===== src/rtl/apb_pkg.sv =====
// Types shared by the APB master slice: the FSM state encoding and the queued command.
// APB_DW is the data/address width that the command struct is built with.
package apb_pkg;

   localparam int APB_DW = 8;

   typedef enum logic [1:0] {
      IDLE   = 2'd0,
      SETUP  = 2'd1,
      ACCESS = 2'd2
   } apb_state_e;

   typedef struct packed {
      logic              write;
      logic [APB_DW-1:0] addr;
      logic [APB_DW-1:0] wdata;
   } apb_cmd_t;

endpackage


===== src/rtl/apb_master_if.sv =====
// Command, response and APB bus signals of apb_master.
// The master modport is the DUT view; the slave modport is the environment view.
interface apb_master_if #(
   parameter int data_size = 8
);

   logic                 cmd_valid;
   logic                 cmd_ready;
   logic                 cmd_write;
   logic [data_size-1:0] cmd_addr;
   logic [data_size-1:0] cmd_wdata;
   logic                 rsp_valid;
   logic                 rsp_write;
   logic [data_size-1:0] rsp_rdata;
   logic                 rsp_timeout;
   logic                 psel;
   logic                 penable;
   logic                 pwrite;
   logic [data_size-1:0] paddr;
   logic [data_size-1:0] pwdata;
   logic [data_size-1:0] prdata;
   logic                 pready;
   logic                 busy;

   modport master (
      input  cmd_valid, cmd_write, cmd_addr, cmd_wdata, prdata, pready,
      output cmd_ready, rsp_valid, rsp_write, rsp_rdata, rsp_timeout,
      output psel, penable, pwrite, paddr, pwdata, busy
   );

   modport slave (
      output cmd_valid, cmd_write, cmd_addr, cmd_wdata, prdata, pready,
      input  cmd_ready, rsp_valid, rsp_write, rsp_rdata, rsp_timeout,
      input  psel, penable, pwrite, paddr, pwdata, busy
   );

endinterface


===== src/rtl/apb_cmd_fifo.sv =====
// Command queue: power-of-two depth, wrap-around pointers, occupancy 0..DEPTH.
// Pushes while full and pops while empty are ignored; push+pop together keep the count.
module apb_cmd_fifo #(
   parameter int WIDTH = 17,
   parameter int DEPTH = 4
) (
   input  logic                   pclk,
   input  logic                   presetn,
   input  logic                   push,
   input  logic [WIDTH-1:0]       wdata,
   input  logic                   pop,
   output logic [WIDTH-1:0]       rdata,
   output logic                   full,
   output logic                   empty,
   output logic [$clog2(DEPTH):0] count
);

   localparam int PW = $clog2(DEPTH);

   logic [WIDTH-1:0] mem_q [DEPTH];
   logic [PW-1:0]    wr_ptr_q, wr_ptr_d;
   logic [PW-1:0]    rd_ptr_q, rd_ptr_d;
   logic [PW:0]      count_q, count_d;
   logic             push_en, pop_en;

   assign full    = (count_q == (PW+1)'(DEPTH));
   assign empty   = (count_q == '0);
   assign count   = count_q;
   assign rdata   = mem_q[rd_ptr_q];
   assign push_en = push && !full;
   assign pop_en  = pop && !empty;

   // NOTE: combinational blocks use blocking '=' and give every output a default first, so no latch is inferred.
   always_comb begin
      wr_ptr_d = wr_ptr_q;
      rd_ptr_d = rd_ptr_q;
      count_d  = count_q;
      if (push_en) wr_ptr_d = wr_ptr_q + PW'(1);
      if (pop_en)  rd_ptr_d = rd_ptr_q + PW'(1);
      case ({push_en, pop_en})
         2'b10:   count_d = count_q + (PW+1)'(1);
         2'b01:   count_d = count_q - (PW+1)'(1);
         default: count_d = count_q;
      endcase
   end

   // NOTE: sequential state uses non-blocking '<=' so every flop samples pre-edge values.
   always_ff @(posedge pclk or negedge presetn) begin
      if (!presetn) begin
         wr_ptr_q <= '0;
         rd_ptr_q <= '0;
         count_q  <= '0;
      end else begin
         wr_ptr_q <= wr_ptr_d;
         rd_ptr_q <= rd_ptr_d;
         count_q  <= count_d;
      end
   end

   // NOTE: storage is deliberately not reset; an empty count already hides stale entries.
   always_ff @(posedge pclk) begin
      if (push_en) mem_q[wr_ptr_q] <= wdata;
   end

endmodule


===== src/rtl/apb_master.sv =====
// APB master: queued commands are issued as SETUP/ACCESS transfers with registered APB outputs.
// Optional ACCESS wait limit: define APB_MASTER_TIMEOUT_EN.
module apb_master
   import apb_pkg::*;
#(
   parameter int data_size      = APB_DW,
   parameter int FIFO_DEPTH     = 4,
   parameter int TIMEOUT_CYCLES = 16
) (
   input logic          pclk,
   input logic          presetn,
   apb_master_if.master bus
);

   apb_state_e           state_q, state_d;
   logic                 psel_q, psel_d;
   logic                 penable_q, penable_d;
   logic                 pwrite_q, pwrite_d;
   logic [data_size-1:0] paddr_q, paddr_d;
   logic [data_size-1:0] pwdata_q, pwdata_d;
   logic                 rsp_valid_q, rsp_valid_d;
   logic                 rsp_write_q, rsp_write_d;
   logic [data_size-1:0] rsp_rdata_q, rsp_rdata_d;
   logic                 rsp_timeout_q, rsp_timeout_d;

   apb_cmd_t                    push_cmd, head_cmd;
   logic                        pop, launch, full, empty, timeout_hit;
   logic [$clog2(FIFO_DEPTH):0] count;

   assign push_cmd = '{write: bus.cmd_write, addr: bus.cmd_addr, wdata: bus.cmd_wdata};

   apb_cmd_fifo #(
      .WIDTH ($bits(apb_cmd_t)),
      .DEPTH (FIFO_DEPTH)
   ) u_cmd_fifo (
      .pclk    (pclk),
      .presetn (presetn),
      .push    (bus.cmd_valid),
      .wdata   (push_cmd),
      .pop     (pop),
      .rdata   (head_cmd),
      .full    (full),
      .empty   (empty),
      .count   (count)
   );

`ifdef APB_MASTER_TIMEOUT_EN
   localparam int TW = $clog2(TIMEOUT_CYCLES + 1);
   logic [TW-1:0] wait_cnt_q, wait_cnt_d;

   // SETUP always precedes ACCESS, so clearing there clears on ACCESS entry.
   always_comb begin
      wait_cnt_d = wait_cnt_q;
      if (state_q == SETUP)                       wait_cnt_d = '0;
      else if (state_q == ACCESS && !bus.pready) wait_cnt_d = wait_cnt_q + TW'(1);
   end

   always_ff @(posedge pclk or negedge presetn) begin
      if (!presetn) wait_cnt_q <= '0;
      else          wait_cnt_q <= wait_cnt_d;
   end

   assign timeout_hit = (state_q == ACCESS) && !bus.pready &&
                        (wait_cnt_q == TW'(TIMEOUT_CYCLES - 1));
`else
   assign timeout_hit = 1'b0;
`endif

   always_comb begin
      state_d       = state_q;
      psel_d        = psel_q;
      penable_d     = penable_q;
      pwrite_d      = pwrite_q;
      paddr_d       = paddr_q;
      pwdata_d      = pwdata_q;
      rsp_valid_d   = 1'b0;
      rsp_write_d   = rsp_write_q;
      rsp_rdata_d   = rsp_rdata_q;
      rsp_timeout_d = 1'b0;
      launch        = 1'b0;
      case (state_q)
         IDLE: begin
            psel_d    = 1'b0;
            penable_d = 1'b0;
            launch    = !empty;
         end
         SETUP: begin
            penable_d = 1'b1;
            state_d   = ACCESS;
         end
         ACCESS: begin
            if (bus.pready || timeout_hit) begin
               rsp_valid_d   = 1'b1;
               rsp_write_d   = pwrite_q;
               rsp_timeout_d = timeout_hit;
               if (bus.pready && !pwrite_q) rsp_rdata_d = bus.prdata;
               // Back-to-back: a waiting command goes straight to SETUP.
               if (!empty) begin
                  launch = 1'b1;
               end else begin
                  state_d   = IDLE;
                  psel_d    = 1'b0;
                  penable_d = 1'b0;
               end
            end
         end
         default: state_d = IDLE;
      endcase
      if (launch) begin
         state_d   = SETUP;
         psel_d    = 1'b1;
         penable_d = 1'b0;
         pwrite_d  = head_cmd.write;
         paddr_d   = head_cmd.addr;
         pwdata_d  = head_cmd.wdata;
      end
   end

   assign pop = launch;

   always_ff @(posedge pclk or negedge presetn) begin
      if (!presetn) begin
         state_q       <= IDLE;
         psel_q        <= 1'b0;
         penable_q     <= 1'b0;
         pwrite_q      <= 1'b0;
         paddr_q       <= '0;
         pwdata_q      <= '0;
         rsp_valid_q   <= 1'b0;
         rsp_write_q   <= 1'b0;
         rsp_rdata_q   <= '0;
         rsp_timeout_q <= 1'b0;
      end else begin
         state_q       <= state_d;
         psel_q        <= psel_d;
         penable_q     <= penable_d;
         pwrite_q      <= pwrite_d;
         paddr_q       <= paddr_d;
         pwdata_q      <= pwdata_d;
         rsp_valid_q   <= rsp_valid_d;
         rsp_write_q   <= rsp_write_d;
         rsp_rdata_q   <= rsp_rdata_d;
         rsp_timeout_q <= rsp_timeout_d;
      end
   end

   assign bus.psel        = psel_q;
   assign bus.penable     = penable_q;
   assign bus.pwrite      = pwrite_q;
   assign bus.paddr       = paddr_q;
   assign bus.pwdata      = pwdata_q;
   assign bus.rsp_valid   = rsp_valid_q;
   assign bus.rsp_write   = rsp_write_q;
   assign bus.rsp_rdata   = rsp_rdata_q;
   assign bus.rsp_timeout = rsp_timeout_q;
   assign bus.cmd_ready   = !full;
   assign bus.busy        = (state_q != IDLE) || (count != '0);

endmodule


===== src/flat_wrapper.sv =====
// flat-port wrapper written by rule: the top's interface ports become plain ports
module apb_master_flat import apb_pkg::*;
#(
   parameter int data_size      = APB_DW,
   parameter int FIFO_DEPTH     = 4,
   parameter int TIMEOUT_CYCLES = 16
)
  (pclk, presetn, bus_cmd_valid, bus_cmd_write, bus_cmd_addr, bus_cmd_wdata, bus_prdata, bus_pready, bus_cmd_ready, bus_rsp_valid, bus_rsp_write, bus_rsp_rdata, bus_rsp_timeout, bus_psel, bus_penable, bus_pwrite, bus_paddr, bus_pwdata, bus_busy);
  apb_master_if #(.data_size(data_size)) bus_i ();
  input logic pclk;
  input logic presetn;
  input wire logic [$bits(bus_i.cmd_valid)-1:0] bus_cmd_valid;
  input wire logic [$bits(bus_i.cmd_write)-1:0] bus_cmd_write;
  input wire logic [$bits(bus_i.cmd_addr)-1:0] bus_cmd_addr;
  input wire logic [$bits(bus_i.cmd_wdata)-1:0] bus_cmd_wdata;
  input wire logic [$bits(bus_i.prdata)-1:0] bus_prdata;
  input wire logic [$bits(bus_i.pready)-1:0] bus_pready;
  output wire logic [$bits(bus_i.cmd_ready)-1:0] bus_cmd_ready;
  output wire logic [$bits(bus_i.rsp_valid)-1:0] bus_rsp_valid;
  output wire logic [$bits(bus_i.rsp_write)-1:0] bus_rsp_write;
  output wire logic [$bits(bus_i.rsp_rdata)-1:0] bus_rsp_rdata;
  output wire logic [$bits(bus_i.rsp_timeout)-1:0] bus_rsp_timeout;
  output wire logic [$bits(bus_i.psel)-1:0] bus_psel;
  output wire logic [$bits(bus_i.penable)-1:0] bus_penable;
  output wire logic [$bits(bus_i.pwrite)-1:0] bus_pwrite;
  output wire logic [$bits(bus_i.paddr)-1:0] bus_paddr;
  output wire logic [$bits(bus_i.pwdata)-1:0] bus_pwdata;
  output wire logic [$bits(bus_i.busy)-1:0] bus_busy;
  assign bus_i.cmd_valid = bus_cmd_valid;
  assign bus_i.cmd_write = bus_cmd_write;
  assign bus_i.cmd_addr = bus_cmd_addr;
  assign bus_i.cmd_wdata = bus_cmd_wdata;
  assign bus_i.prdata = bus_prdata;
  assign bus_i.pready = bus_pready;
  assign bus_cmd_ready = bus_i.cmd_ready;
  assign bus_rsp_valid = bus_i.rsp_valid;
  assign bus_rsp_write = bus_i.rsp_write;
  assign bus_rsp_rdata = bus_i.rsp_rdata;
  assign bus_rsp_timeout = bus_i.rsp_timeout;
  assign bus_psel = bus_i.psel;
  assign bus_penable = bus_i.penable;
  assign bus_pwrite = bus_i.pwrite;
  assign bus_paddr = bus_i.paddr;
  assign bus_pwdata = bus_i.pwdata;
  assign bus_busy = bus_i.busy;
  apb_master #(.data_size(data_size), .FIFO_DEPTH(FIFO_DEPTH), .TIMEOUT_CYCLES(TIMEOUT_CYCLES)) u_core (.pclk(pclk), .presetn(presetn), .bus(bus_i));
endmodule

===== config.mk =====
export PLATFORM = ihp-sg13g2
export DESIGN_NAME = apb_master_flat
export DESIGN_NICKNAME = d
export VERILOG_FILES = /design/src/rtl/apb_pkg.sv /design/src/rtl/apb_master_if.sv /design/src/rtl/apb_cmd_fifo.sv /design/src/rtl/apb_master.sv /design/src/flat_wrapper.sv
export SDC_FILE = /design/constraint.sdc
export NUM_CORES = 1
export LEC_CHECK = 0
export BUFFER_PORTS_ARGS = -buffer_cell sg13g2_buf_2
export CORE_MARGIN = 20
export CORE_UTILIZATION = 30
export CTS_BUF_LIST = sg13g2_buf_2
export CTS_CLUSTER_SIZE = 5
export DETAILED_ROUTE_END_ITERATION = 10
export PLACE_DENSITY = 0.46
export SYNTH_ARGS = -nofsm -noshare
export SYNTH_HDL_FRONTEND = slang
export SYNTH_HIERARCHICAL = 1
export SYNTH_SLANG_ARGS = --single-unit

===== constraint.sdc =====
create_clock -name pclk -period 1.8 [get_ports pclk]
set_clock_uncertainty 0.05 [all_clocks]
set_input_delay 0.45 -clock pclk [delete_from_list [all_inputs] [get_ports pclk]]
set_output_delay 0.45 -clock pclk [all_outputs]
set_load 0.05 [all_outputs]

Yosys cells after proc, flatten, opt, wreduce, memory -nomap -nowiden
Memories as Yosys holds them, arrays and structs flattened. A register that Yosys moved wholly into a read port is not among the register bits.
Index checks and enable logic that the tools add are counted.

word-level totals
  register bits after elaboration = 21
  bits in latches = 0
  memory bits (writable) = 68
  memory bits (read-only) = 0
  input bits = 29
  output and inout port bits = 32
  word-level logic and storage cells = 60
  memories = 1

memories
  memory                   depth  bits a word  read ports  clocked after Yosys merged registers in  wr ports  RTL line            text
  u_core.u_cmd_fifo.mem_q  4      17           1           1                                        1         apb_cmd_fifo.sv:20  logic [WIDTH-1:0] mem_q [DEPTH];

operators by class
  $add $sub $neg = 4
  multiply operators = 0
  div/mod/pow operators = 0
  $lt $le $gt $ge = 0
  equality and inequality tests = 8
  shifts and indexed selects = 0
  multiplexer cells = 18
  bitwise operators = 0
  reduce and logical (&&, ||, !) cells = 20

operator list
  cell                                                                    count
  3-bit AND reduction                                                     4
  1-bit 2-to-1 mux                                                        10
  2-bit 2-to-1 mux                                                        3
  2-bit case mux with 3 select lines                                      1
  3-bit case mux with 2 select lines                                      1
  3-bit nonzero test                                                      2
  2-bit by 1-bit adder with 2-bit output (second input constant)          2
  2-bit by 1-bit equality test with 1-bit output (second input constant)  2
  2-bit equality test (second input constant)                             2
  1-bit zero test                                                         4
  1-bit case mux with 2 select lines                                      2
  2-bit nonzero test                                                      2
  4-bit nonzero test                                                      1
  3-bit by 1-bit adder with 3-bit output (second input constant)          1
  3-bit equality test (second input constant)                             1
  1-bit logical AND                                                       3
  3-bit zero test                                                         1
  3-bit by 2-bit != test with 1-bit output (second input constant)        1
  3-bit != test (second input constant)                                   1
  1-bit case mux with 3 select lines                                      1
  3-bit by 1-bit subtractor with 3-bit output (second input constant)     1
  2-bit zero test                                                         1
  2-bit != test (second input constant)                                   1
  2-bit AND reduction                                                     1
  1-bit logical OR                                                        1

Longest topological paths before layout
Gate-level depths: netlist of the first run.

  word-level depth = 7
  depth in mapped cells = 10
  gate-level depth less buffers = 6

Hierarchy
The synthesis of the first run kept the hierarchy.

modules (own cells, without submodules)
  module        times used  cells an instance  area each (um^2)  seq. area each (um^2)
  apb_cmd_fifo  1           213                6214.3            3674.2
  apb_master    1           78                 2206.3            1518.7

Least setup slack after synthesis of the first run
OpenSTA, ideal clock, no wires.

  kind = input-to-reg
  start point = input port bus_cmd_valid
  end point = memory u_core.u_cmd_fifo.mem_q[0][10]
  library setup time = 0.122 ns
  arrival = 1.286 ns
  data required time = 1.628 ns
  setup slack = 0.342 ns
  stages = 5
  path buffers = 2
  path through = buf_8 inv_1 nor4_2 buf_8 mux2_1

on the way
  word-level cells in the longest chain between the ends = 3

RTL lines
  item                                    RTL line            text
  start: declaration                      flat_wrapper.sv:12  input wire logic [$bits(bus_i.cmd_valid)-1:0] bus_cmd_valid;
  1-bit logical AND                       apb_cmd_fifo.sv:30  assign push_en = push && !full;
  1-bit 2-to-1 mux                        apb_cmd_fifo.sv:62  if (push_en) mem_q[wr_ptr_q] <= wdata;
  1-bit 2-to-1 mux (implied by the code)  apb_cmd_fifo.sv:62
  end: declaration                        apb_cmd_fifo.sv:20

No other way between the ends.

Worst setup path after layout of the first run
  start point = register u_core.u_cmd_fifo.count_q[2], in the netlist u_core/u_cmd_fifo/count[2]
  end point = output port bus_cmd_ready

on the way
  word-level cells in the longest chain between the ends = 2

RTL lines
  item                      RTL line            text
  start: declaration        apb_cmd_fifo.sv:23  logic [PW:0] count_q, count_d;
  start signal: assignment  apb_cmd_fifo.sv:56  count_q <= count_d;
  3-bit equality test       apb_cmd_fifo.sv:26  assign full = (count_q == (PW+1)'(DEPTH));
  named net u_core.full     apb_master.sv:27    logic pop, launch, full, empty, timeout_hit;
  1-bit zero test           apb_master.sv:156   assign bus.cmd_ready = !full;
  end: declaration          flat_wrapper.sv:18  output wire logic [$bits(bus_i.cmd_ready)-1:0] bus_cmd_ready;

The timed path passes the listed nets, and every way through them passes these cells.

==> results of run 1 <==
==> worst max-delay path by stage <==
stage	to	depth (start not counted)	startpoint	slack [ns]
6_report	bus_cmd_ready	4	u_core/u_cmd_fifo/count[2]$_DFFE_PN0P_	0.28
5_1_grt	bus_cmd_ready	4	u_core/u_cmd_fifo/count[2]$_DFFE_PN0P_	0.12
4_1_cts	bus_busy	3	u_core/u_cmd_fifo/count[2]$_DFFE_PN0P_	0.24
3_5_place_dp	u_core/u_cmd_fifo/mem_q[2][2]$_DFFE_PP_	5	bus_cmd_valid	0.27
3_3_place_gp	u_core/u_cmd_fifo/mem_q[0][4]$_DFFE_PP_	5	bus_cmd_valid	0.28
2_1_floorplan	u_core/u_cmd_fifo/mem_q[0][10]$_DFFE_PP_	5	bus_cmd_valid	0.34
==> cells in the mapped netlist, types with 4 or more instances <==
cell | count | area [sq um]
mux4_1 | 17 | 648
nand2b_1 | 4 | 36.3
buf_2 | 6 | 54.4
o21ai_1 | 5 | 45.4
inv_1 | 6 | 32.7
mux2_2 | 15 | 299
nand2_1 | 6 | 43.5
mux2_1 | 80 | 1450
buf_1 | 4 | 29.0
buf_8 | 6 | 142
xnor2_1 | 4 | 58.1
a21oi_1 | 4 | 36.3
dfrbpq_1 | 106 | 5190
nor3_1 | 5 | 45.4
==> final cells by class <==
type                       instances  area [sq um]  share of cell area
inverter                           7          43.5             0.00452
clock buffer                      17           154              0.0160
clock inverter                     6          32.7             0.00339
multi-input combinational        159          2900               0.301
timing repair buffer              92           811              0.0842
tie                               69           501              0.0520
sequential                       106          5190               0.539
==> layer usage <==
layer   GRT usage  vias up  wire [microns]
Metal4          0        0              99
Metal5          0        -               0
Metal3     0.0857       14            7100
Metal2      0.104     1193            7090
Metal1          -     1410               -
==> power breakdown <==
part	switching, mW	internal (mW)	total [mW]
Combinational	1.39	1.71	3.11
Clock	0.488	0.196	0.684
Sequential	0.470	4.81	5.28
==> registers in the layout, indices dropped and copies added (netlist names), 2 cells and up <==
register and cells:
u_core/bus.paddr 8, u_core/bus.pwdata 8, u_core/bus.rsp_rdata 8, u_core/state_q 2, u_core/u_cmd_fifo/count 3, u_core/u_cmd_fifo/mem_q 68, u_core/u_cmd_fifo/rd_ptr_q 2, u_core/u_cmd_fifo/wr_ptr_q 2
==> through the flow <==
| stage | hold slack, ns | setup WS [ns] | total power [mW] | instance area, sq um |
|---|---|---|---|---|
| floorplan | 0.236 | 0.342 | 7.81 | 8910 |
| global placement | 0.238 | 0.282 | 8.53 | 9450 |
| detailed placement | 0.233 | 0.265 | 8.54 | 9450 |
| CTS | 0.200 | 0.238 | 9.20 | 9630 |
| global route | 0.149 | 0.119 | 9.54 | 9630 |
| finish | 0.232 | 0.284 | 9.07 | 9630 |
==> kinds of logic (layout without fill, tap and decap cells) <==
kind of cell / after synthesis / count (layout)
other: 2 / 69
AOI/OAI and AO/OA: 11 / 11
DFF: 106 / 106
muxes: 112 / 112
buffers and inverters: 24 / 122
xor gates and xnor gates: 4 / 4
and+or+nand+nor: 32 / 32
==> metrics, run 1 <==
status=finished, violations left; failing checks=max-fanout violations; # Post-CTS Setup Buffers=0; most common cell after layout, fill and taps aside=dfrbpq_1; drt total wl=14,300 microns; largest net degree at the start of global routing=17; most frequent cells in the layout=dfrbpq_1, mux2_1, buf_2; htree depth=4; num ports=61; XOR/XNOR Fraction of Synth Area=0.00690; Reg2Reg Depth=6; mux cell area share after synthesis=0.285; Synth Area per Inst=a little under 30 sq um; worst stage delay on the critical path=0.29 ns; Worst VDD drop=roughly 0.0049 V; DR vias/cell=5.74; simple-gate share of the synthesized area=0.0396; Cell Pwr Density=941 nW/um^2; Routed Antenna Nets=0; P_leak=roughly 1100 nW; Hold-fix buffers, CTS=0; hold path start=bus_prdata[4]; Initial DRC Count=59; Syn. warnings=5; total track usage=0.0469; max-fanout violation count=1; Post-route DRC=0; die height=~210 microns; Ant. Diodes=0; Slew Limit Headroom=0.859; RSZ-0062 raised after global routing=no; routability cong.=0.476; Final Hold Violating Endpoints=0; die width=~210 microns; Area growth syn-to-layout=14.4%; FMAX=0.660 GHz; Synth Register Bits=106; total CTS buffers=17; flop-to-flop setup slack=0.54 ns; Synth Flop Type=dfrbpq_1; DR pass1 iterations=4; vias in the first global route=2,971; die area=43,100 sq um; post-route clock period utilization=0.842; cells after synthesis=291; fill count=1,691; max cap viols=0; CTS max path bufs=2; Core Area=27,200 sq um; synthesized cell area=8420 sq um; Clock Pin Slew Worst Setup and Hold Paths=0.09 ns; initial antenna violation count=0; Final setup viols=0; Final Slew Violations=0; Worst Path Max Fanout=8; Vias=2,617; drt wl/cell=31.3 microns; clock root buffer=buf_2; Clock Sinks=106; nets=between 400 and 500; family with the most delay on the worst path=flip-flops; final setup TNS=0 ns; fin util=0.355; Worst setup EP type=output port; hold depth=2; HPWL after DPL=10,700 microns; CP cell instances=nand2_2 > inv_4 > inv_1 > buf_2; Post-Layout Cell Count=roughly 460; num tapcells=0; site row count=43; placed cells=between 400 and 500; post-cts sizing count=0; area fraction in compound gates after synthesis=0.0129; hold crit path type=in -> reg; Distinct cells, synth=32; GR Overflow Total=0; R2R Path Start=u_core/u_cmd_fifo/count[2]$_DFFE_PN0P_; Reg-to-Reg End=u_core/u_cmd_fifo/count[1]$_DFFE_PN0P_; main combinational cell family by area after synthesis=multiplexers; Port Buffers=59; CP bufs+invs=3; min cycle time layout=1.52 ns; Crit path required time=1.30 ns; worst skew pair latency=0.36 ns; nature of the critical path startpoint=flop; worst slew pin tran=between 0.3 and 0.4 ns; CP max-delay cell=dfrbpq_1; Worst Hold End=u_core/bus.rsp_rdata[4]$_DFFE_PN0P_; Initial Utilization=0.310; Worst EP arrival=around 1 ns; CTS tree=done; share of layout cells above drive strength 1=0.230; sequential share of the synthesized area=0.617; critical path class=reg -> out; first-pass GRT wire length=around 21,000 microns
(Power assumes the default switching activity.)
==> inputs of run 2 (changes only) <==
ABC_AREA = 1   (was default)
PLACE_DENSITY = 0.45   (was 0.46)
clock period = 1.55 ns   (was 1.8 ns; I/O delays follow)
==> run 2 against run 1 <==
The run still ends with max-fanout violations unresolved. Utilization decreased by 0.36 points. Sequential share of layout area is 2.2 points lower. Global-route usage increased by 0.64 points. First-iteration DRC count rose by 140%. Die area grew 4.6%. Clock-buffer cell count unchanged. Critical path depth rose by 8. Register-to-register slack got worse by 0.39 ns. Cell count up 53%. Setup slack lost 0.13 ns. Critical endpoint is now u_core/u_cmd_fifo/count[0]$_DFFE_PN0P_. Largest cell class unchanged.
==> metrics, run 2 <==
Synth Register Bits=around 110; first-pass GRT wire length=27,100 microns; Area contributors post-synth=dfrbpq_1, nand2_1, o21ai_1, a21oi_1, buf_8; area fraction in compound gates after synthesis=0.138; Initial DRC Count=140; final instance area=10,000 sq um; total track usage=0.0534; routability cong.=between 0.5 and 0.6; overall power=10.1 mW; initial antenna violation count=0; min cycle time layout=approximately 1.4 ns; htree depth=4; Worst VDD drop=0.00885 V; Distinct cells, synth=25; nature of the critical path startpoint=flop; Final Hold Violating Endpoints=0; hold depth=3; top cell type's share of synthesized area=0.584; cell taking the most area after synthesis=dfrbpq_1; Metal3 Track Usage GR=0.0901; Cell Pwr Density=between 1000 and 1500 nW/um^2; Metal2 Track Usage GR=0.127; Ant. Diodes=0; WL Metal2=9220 microns; simple-gate share of the synthesized area=0.185; worst setup path start=u_core/u_cmd_fifo/count[0]$_DFFE_PN0P_; Initial Utilization=0.311; DR vias/cell=5.52; worst slew pin tran=about 0.23 ns; final setup TNS=0 ns; P_leak=1180 nW; Metal3 WL=8080 microns; Clock Pin Slew Worst Setup and Hold Paths=0.08 ns; largest net degree at the start of global routing=17; mux cell area share after synthesis=0; hold crit path type=in -> reg; status=finished, violations left; CP cell instances=nor2_2 > buf_1 > nand2_1 > inv_1 > inv_2 > nand3_1 > inv_1 > inv_1 > a21oi_1 > nand2_1 > and2_1 > xnor2_1; Post-Layout Cell Count=around 700; Port Buffers=59; FMAX=0.716 GHz; Area growth syn-to-layout=12.8%; placed cells=673; post-route clock period utilization=0.901; share of layout cells above drive strength 1=0.151; count leader, synth=nand2_1; Slew Limit Headroom=0.907; HPWL after DPL=13,500 microns; total CTS buffers=17; drt total wl=17,400 microns; die area=45,000 sq um; num ports=61; Syn. warnings=5; die width=212 microns; drt wl/cell=25.0 microns; die height=212 microns; Post-route DRC=0; Final setup viols=0; Clock Sinks=106; max FFs per register=68; R2R Path Start=u_core/u_cmd_fifo/count[0]$_DFFE_PN0P_; clock root buffer=buf_2; Largest Register=u_core/u_cmd_fifo/mem_q; Routed Antenna Nets=0; cell repeated most along the worst path=inv_1; XOR/XNOR Fraction of Synth Area=0.00652; Final Slew Violations=0; critical path class=reg -> reg; Synth Area per Inst=approximately 17 sq um; failing checks=max-fanout violations; WL Metal4=between 100 and 150 microns; Worst Path Max Fanout=8; num tapcells=0; vias in the first global route=4,018; max-fanout violation count=1; synthesized cell area=8900 sq um; main combinational cell family by area after synthesis=simple AND/OR/NAND/NOR gates; Worst setup EP type=flop; Reg2Reg Depth=12; site row count=44; max cap viols=0; GR Overflow Total=0; hold path start=bus_prdata[0]; nets=722; Vias=3,848; busiest grt layer=Metal2; top cells by count, synth=nand2_1, dfrbpq_1, o21ai_1; worst stage delay on the critical path=0.25 ns; most common cell after layout, fill and taps aside=nand2_1; most frequent cells in the layout=nand2_1, dfrbpq_1, buf_2; Crit path required time=1.74 ns; cells after synthesis=between 500 and 600; grt Metal4 use=0; CTS tree=done; CTS max path bufs=2; Post-DP Area=9840 sq um; family with the most delay on the worst path=simple AND/OR/NAND/NOR gates; Core Area=around 29,000 sq um; CP max-delay cell=dfrbpq_1; worst skew pair latency=0.35 ns; Hold-fix buffers, CTS=0; Synth Flop Type=dfrbpq_1; WP depth=12; sequential share of the synthesized area=0.584; DR pass1 iterations=4; CP bufs+invs=5; Worst EP arrival=1.59 ns
-- run 2: changes by cell type in the layout (fill, tap and decap cells not counted), sizes merged, moves of 13 or more --
cell   previous run  this run
inv              13        43
mux2             95         0
o21ai             5        70
a22oi             0        17
nand4             1        17
a21oi             4        44
buf             109       137
mux4             17         0
nand3             1        14
nand2             7       167
-- run 2: worst paths after layout --
path	endpoint	slack, ns
worst max-delay path	u_core/u_cmd_fifo/count[0]$_DFFE_PN0P_	0.15
worst min-delay path	u_core/bus.rsp_rdata[0]$_DFFE_PN0P_	0.15
worst max register to register	u_core/u_cmd_fifo/count[0]$_DFFE_PN0P_	0.15
worst min register to register	u_core/bus.rsp_rdata[0]$_DFFE_PN0P_	0.25
max in group asynchronous	u_core/bus.rsp_rdata[7]$_DFFE_PN0P_	0.94
min in group asynchronous	u_core/bus.paddr[7]$_DFFE_PN0P_	0.21
-- run 2: what timing repair did --
item                                    in CTS  in global routing
endpoints found under the setup margin       0                  2
gates resized for setup                      0                  2
endpoints found under the hold margin        0                  0
setup buffers                                0                  1
-- run 2: stage by stage --
| step | hold WS [ns] | setup WS (ns) | util |
|---|---|---|---|
| after floorplan | 0.216 | 0.272 | - |
| after global placement | 0.226 | 0.164 | 0.344 |
| after detailed placement | 0.229 | 0.169 | 0.344 |
| after CTS | 0.106 | 0.0205 | 0.351 |
| after global routing | 0.0672 | -0.00581 | 0.351 |
| final | 0.152 | 0.154 | 0.351 |
-- run 2: cell families after synthesis --
group                     after synthesis
buffers and inverters                  70
AOI/OAI and AO/OA                     131
xor gates and xnor gates                4
and+or+nand+nor                       207
other                                   2
DFF                                   106
-- run 2: tightest hold or removal path, delay by kind of cell --
kind                   cells  cell delay (ns)
buffers and inverters      1             0.06
AND/OR/NAND/NOR            2             0.08
-- run 2: layer usage --
metal,part of all wire,up-vias
Metal1,-,2080
Metal2,0.53,1733
Metal3,0.46,35
Metal4,0.0063,0
Metal5,0,-
-- run 2: where the power goes --
group / switching [mW] / internal, mW
clock: 0.570 / 0.227
combinational: 2.25 / 1.12
sequential: 0.495 / 5.44
-- run 2: cell type report --
cell class / instances / area, sq um
timing repair buffer: 120 / 1010
tie: 69 / 501
clock buffer: 17 / 154
multi-input combinational: 342 / 2940
sequential: 106 / 5190
fill: 1931 / 18500
inverter: 37 / 207
clock inverter: 6 / 32.7
==> inputs of run 3 (changes only) <==
CORE_UTILIZATION = 53   (was 30)
PLACE_DENSITY = 0.74   (was 0.45)
clock period = 1.5 ns   (was 1.55 ns; I/O delays follow)
==> run 3 against run 2 <==
The run still ends with max-fanout violations unresolved. Sequential share of layout area grew 0.25 points. Cell area shrank 0.42%. Die area shrank 36%. Setup slack lost 0.064 ns. Register-to-register slack lost 0.06 ns. Sequential power grew 3%. Cell count shrank 0.86%. First-iteration DRC count grew 36%. Worst hold slack lost 0.0058 ns. Routed wire length shrank 11%. Utilization grew 27 points. Global-route usage grew 2.1 points. Critical path type unchanged.
==> metrics, run 3 (synthesized netlist as in run 2, its figures left out) <==
status=finished, violations left; failing checks=max-fanout violations; post-route clock period utilization=0.940; die width=around 170 microns; die area=about 29,000 sq um; DR vias/cell=5.66; drt total wl=~15,000 microns; routability cong.=just over 0.5; nature of the critical path startpoint=flop; Slew Limit Headroom=0.908; Final Slew Violations=0; CTS max path bufs=2; Worst Path Max Fanout=7; share of layout cells above drive strength 1=0.153; most common cell after layout, fill and taps aside=nand2_1; Ant. Diodes=0; WL Metal2=slightly above 8000 microns; Vias=3,913; clock root buffer=buf_2; Cell Pwr Density=1030 nW/um^2; FMAX=0.709 GHz; site row count=33; htree depth=4; Area growth syn-to-layout=12.3%; Clock Pin Slew Worst Setup and Hold Paths=0.08 ns; final setup TNS=0 ns; Worst VDD drop=0.0141 V; most frequent cells in the layout=nand2_1, dfrbpq_1, buf_2; max FFs per register=68; overall power=10.3 mW; Highest Signal Layer=Metal4; initial antenna violation count=0; Metal3 WL=just over 7000 microns; min cycle time layout=1.41 ns; Initial Utilization=0.553; max-fanout violation count=1; Clock Sinks=roughly 110; critical path class=reg -> reg; die height=between 150 and 200 microns; Final Hold Violating Endpoints=0; vias in the first global route=3,982; drt wl/cell=about 22 microns; Hold-fix buffers, CTS=0; Routed Antenna Nets=0; Core Area=16,100 sq um; final hold slack=0.146 ns; RSZ-0062 raised after global routing=no; total CTS buffers=17; Initial DRC Count=191; Post-route DRC=0; Final setup viols=0; HPWL after DPL=11,900 microns; nets=716; Port Buffers=59; worst slew pin tran=0.230 ns; Worst EP arrival=1.59 ns; Crit path required time=1.68 ns; first-pass GRT wire length=between 20,000 and 25,000 microns; WL Metal4=376 microns; largest net degree at the start of global routing=17; Largest Register=u_core/u_cmd_fifo/mem_q; Worst setup EP type=flop; P_leak=423 nW; worst skew pair latency=0.35 ns; num ports=61; DR pass1 iterations=4; num tapcells=0; max cap viols=0; GR Overflow Total=0; CTS tree=done; total track usage=0.0745; hold crit path type=in -> reg
==> run 3: where the power goes <==
group,internal (mW),switching (mW)
logic,1.13,2.26
clock network,0.235,0.590
registers,5.62,0.500
==> run 3: final cells by class <==
type	instances	area [sq um]
fill	861	6110
clock inverter	6	32.7
inverter	37	207
sequential	106	5200
multi-input combinational	342	2930
timing repair buffer	114	974
clock buffer	17	154
tie	69	501
==> run 3: critical path, cell delays in order, from the launching register on <==
cell and delay [ns]:
dfrbpq_2 0.23, nor2_2 0.05, buf_1 0.12, nand2_1 0.07
inv_1 0.05, inv_2 0.07, nand3_1 0.10, inv_1 0.08
inv_1 0.05, a21oi_1 0.12, nand2_1 0.11, and2_1 0.12
xnor2_1 0.09
==> run 3: layer usage <==
metal   vias up  GRT usage
Metal3       71      0.119
Metal1     2071          -
Metal4        0   0.000800
Metal5        -          0
Metal2     1771      0.186
==> run 3: what timing repair did <==
action,4_1_cts,5_1_grt
pin swaps,1,2
endpoints found under the setup margin,1,2
cloned,0,0
gates resized for setup,0,4
setup buffers,0,1
==> run 3: final timing paths <==
path                       slack (ns)                              startpoint  depth (start not counted)                                      to
max in group asynchronous        0.90                                 presetn                          2  u_core/u_cmd_fifo/count[0]$_DFFE_PN0P_
min in group asynchronous        0.20                                 presetn                          1           u_core/bus.pwrite$_DFFE_PN0P_
min reg2reg                      0.25         u_core/bus.paddr[4]$_DFFE_PN0P_                          2         u_core/bus.paddr[4]$_DFFE_PN0P_
min                              0.15                           bus_prdata[2]                          3     u_core/bus.rsp_rdata[2]$_DFFE_PN0P_
max                              0.09  u_core/u_cmd_fifo/count[0]$_DFFE_PN0P_                         12  u_core/u_cmd_fifo/count[0]$_DFFE_PN0P_
max reg2reg                      0.09  u_core/u_cmd_fifo/count[0]$_DFFE_PN0P_                         12  u_core/u_cmd_fifo/count[0]$_DFFE_PN0P_
==> run 3: per-stage QoR <==
stage          std cells   util  worst slack, ns  instance area, sq um
2_1_floorplan        587      -            0.235                  9390
3_3_place_gp         667  0.608            0.212                  9790
3_5_place_dp         667  0.608            0.159                  9790
4_1_cts              690  0.620        0.0000659                  9980
5_1_grt              691  0.621         0.000458                 10000
6_report             691  0.621           0.0896                 10000
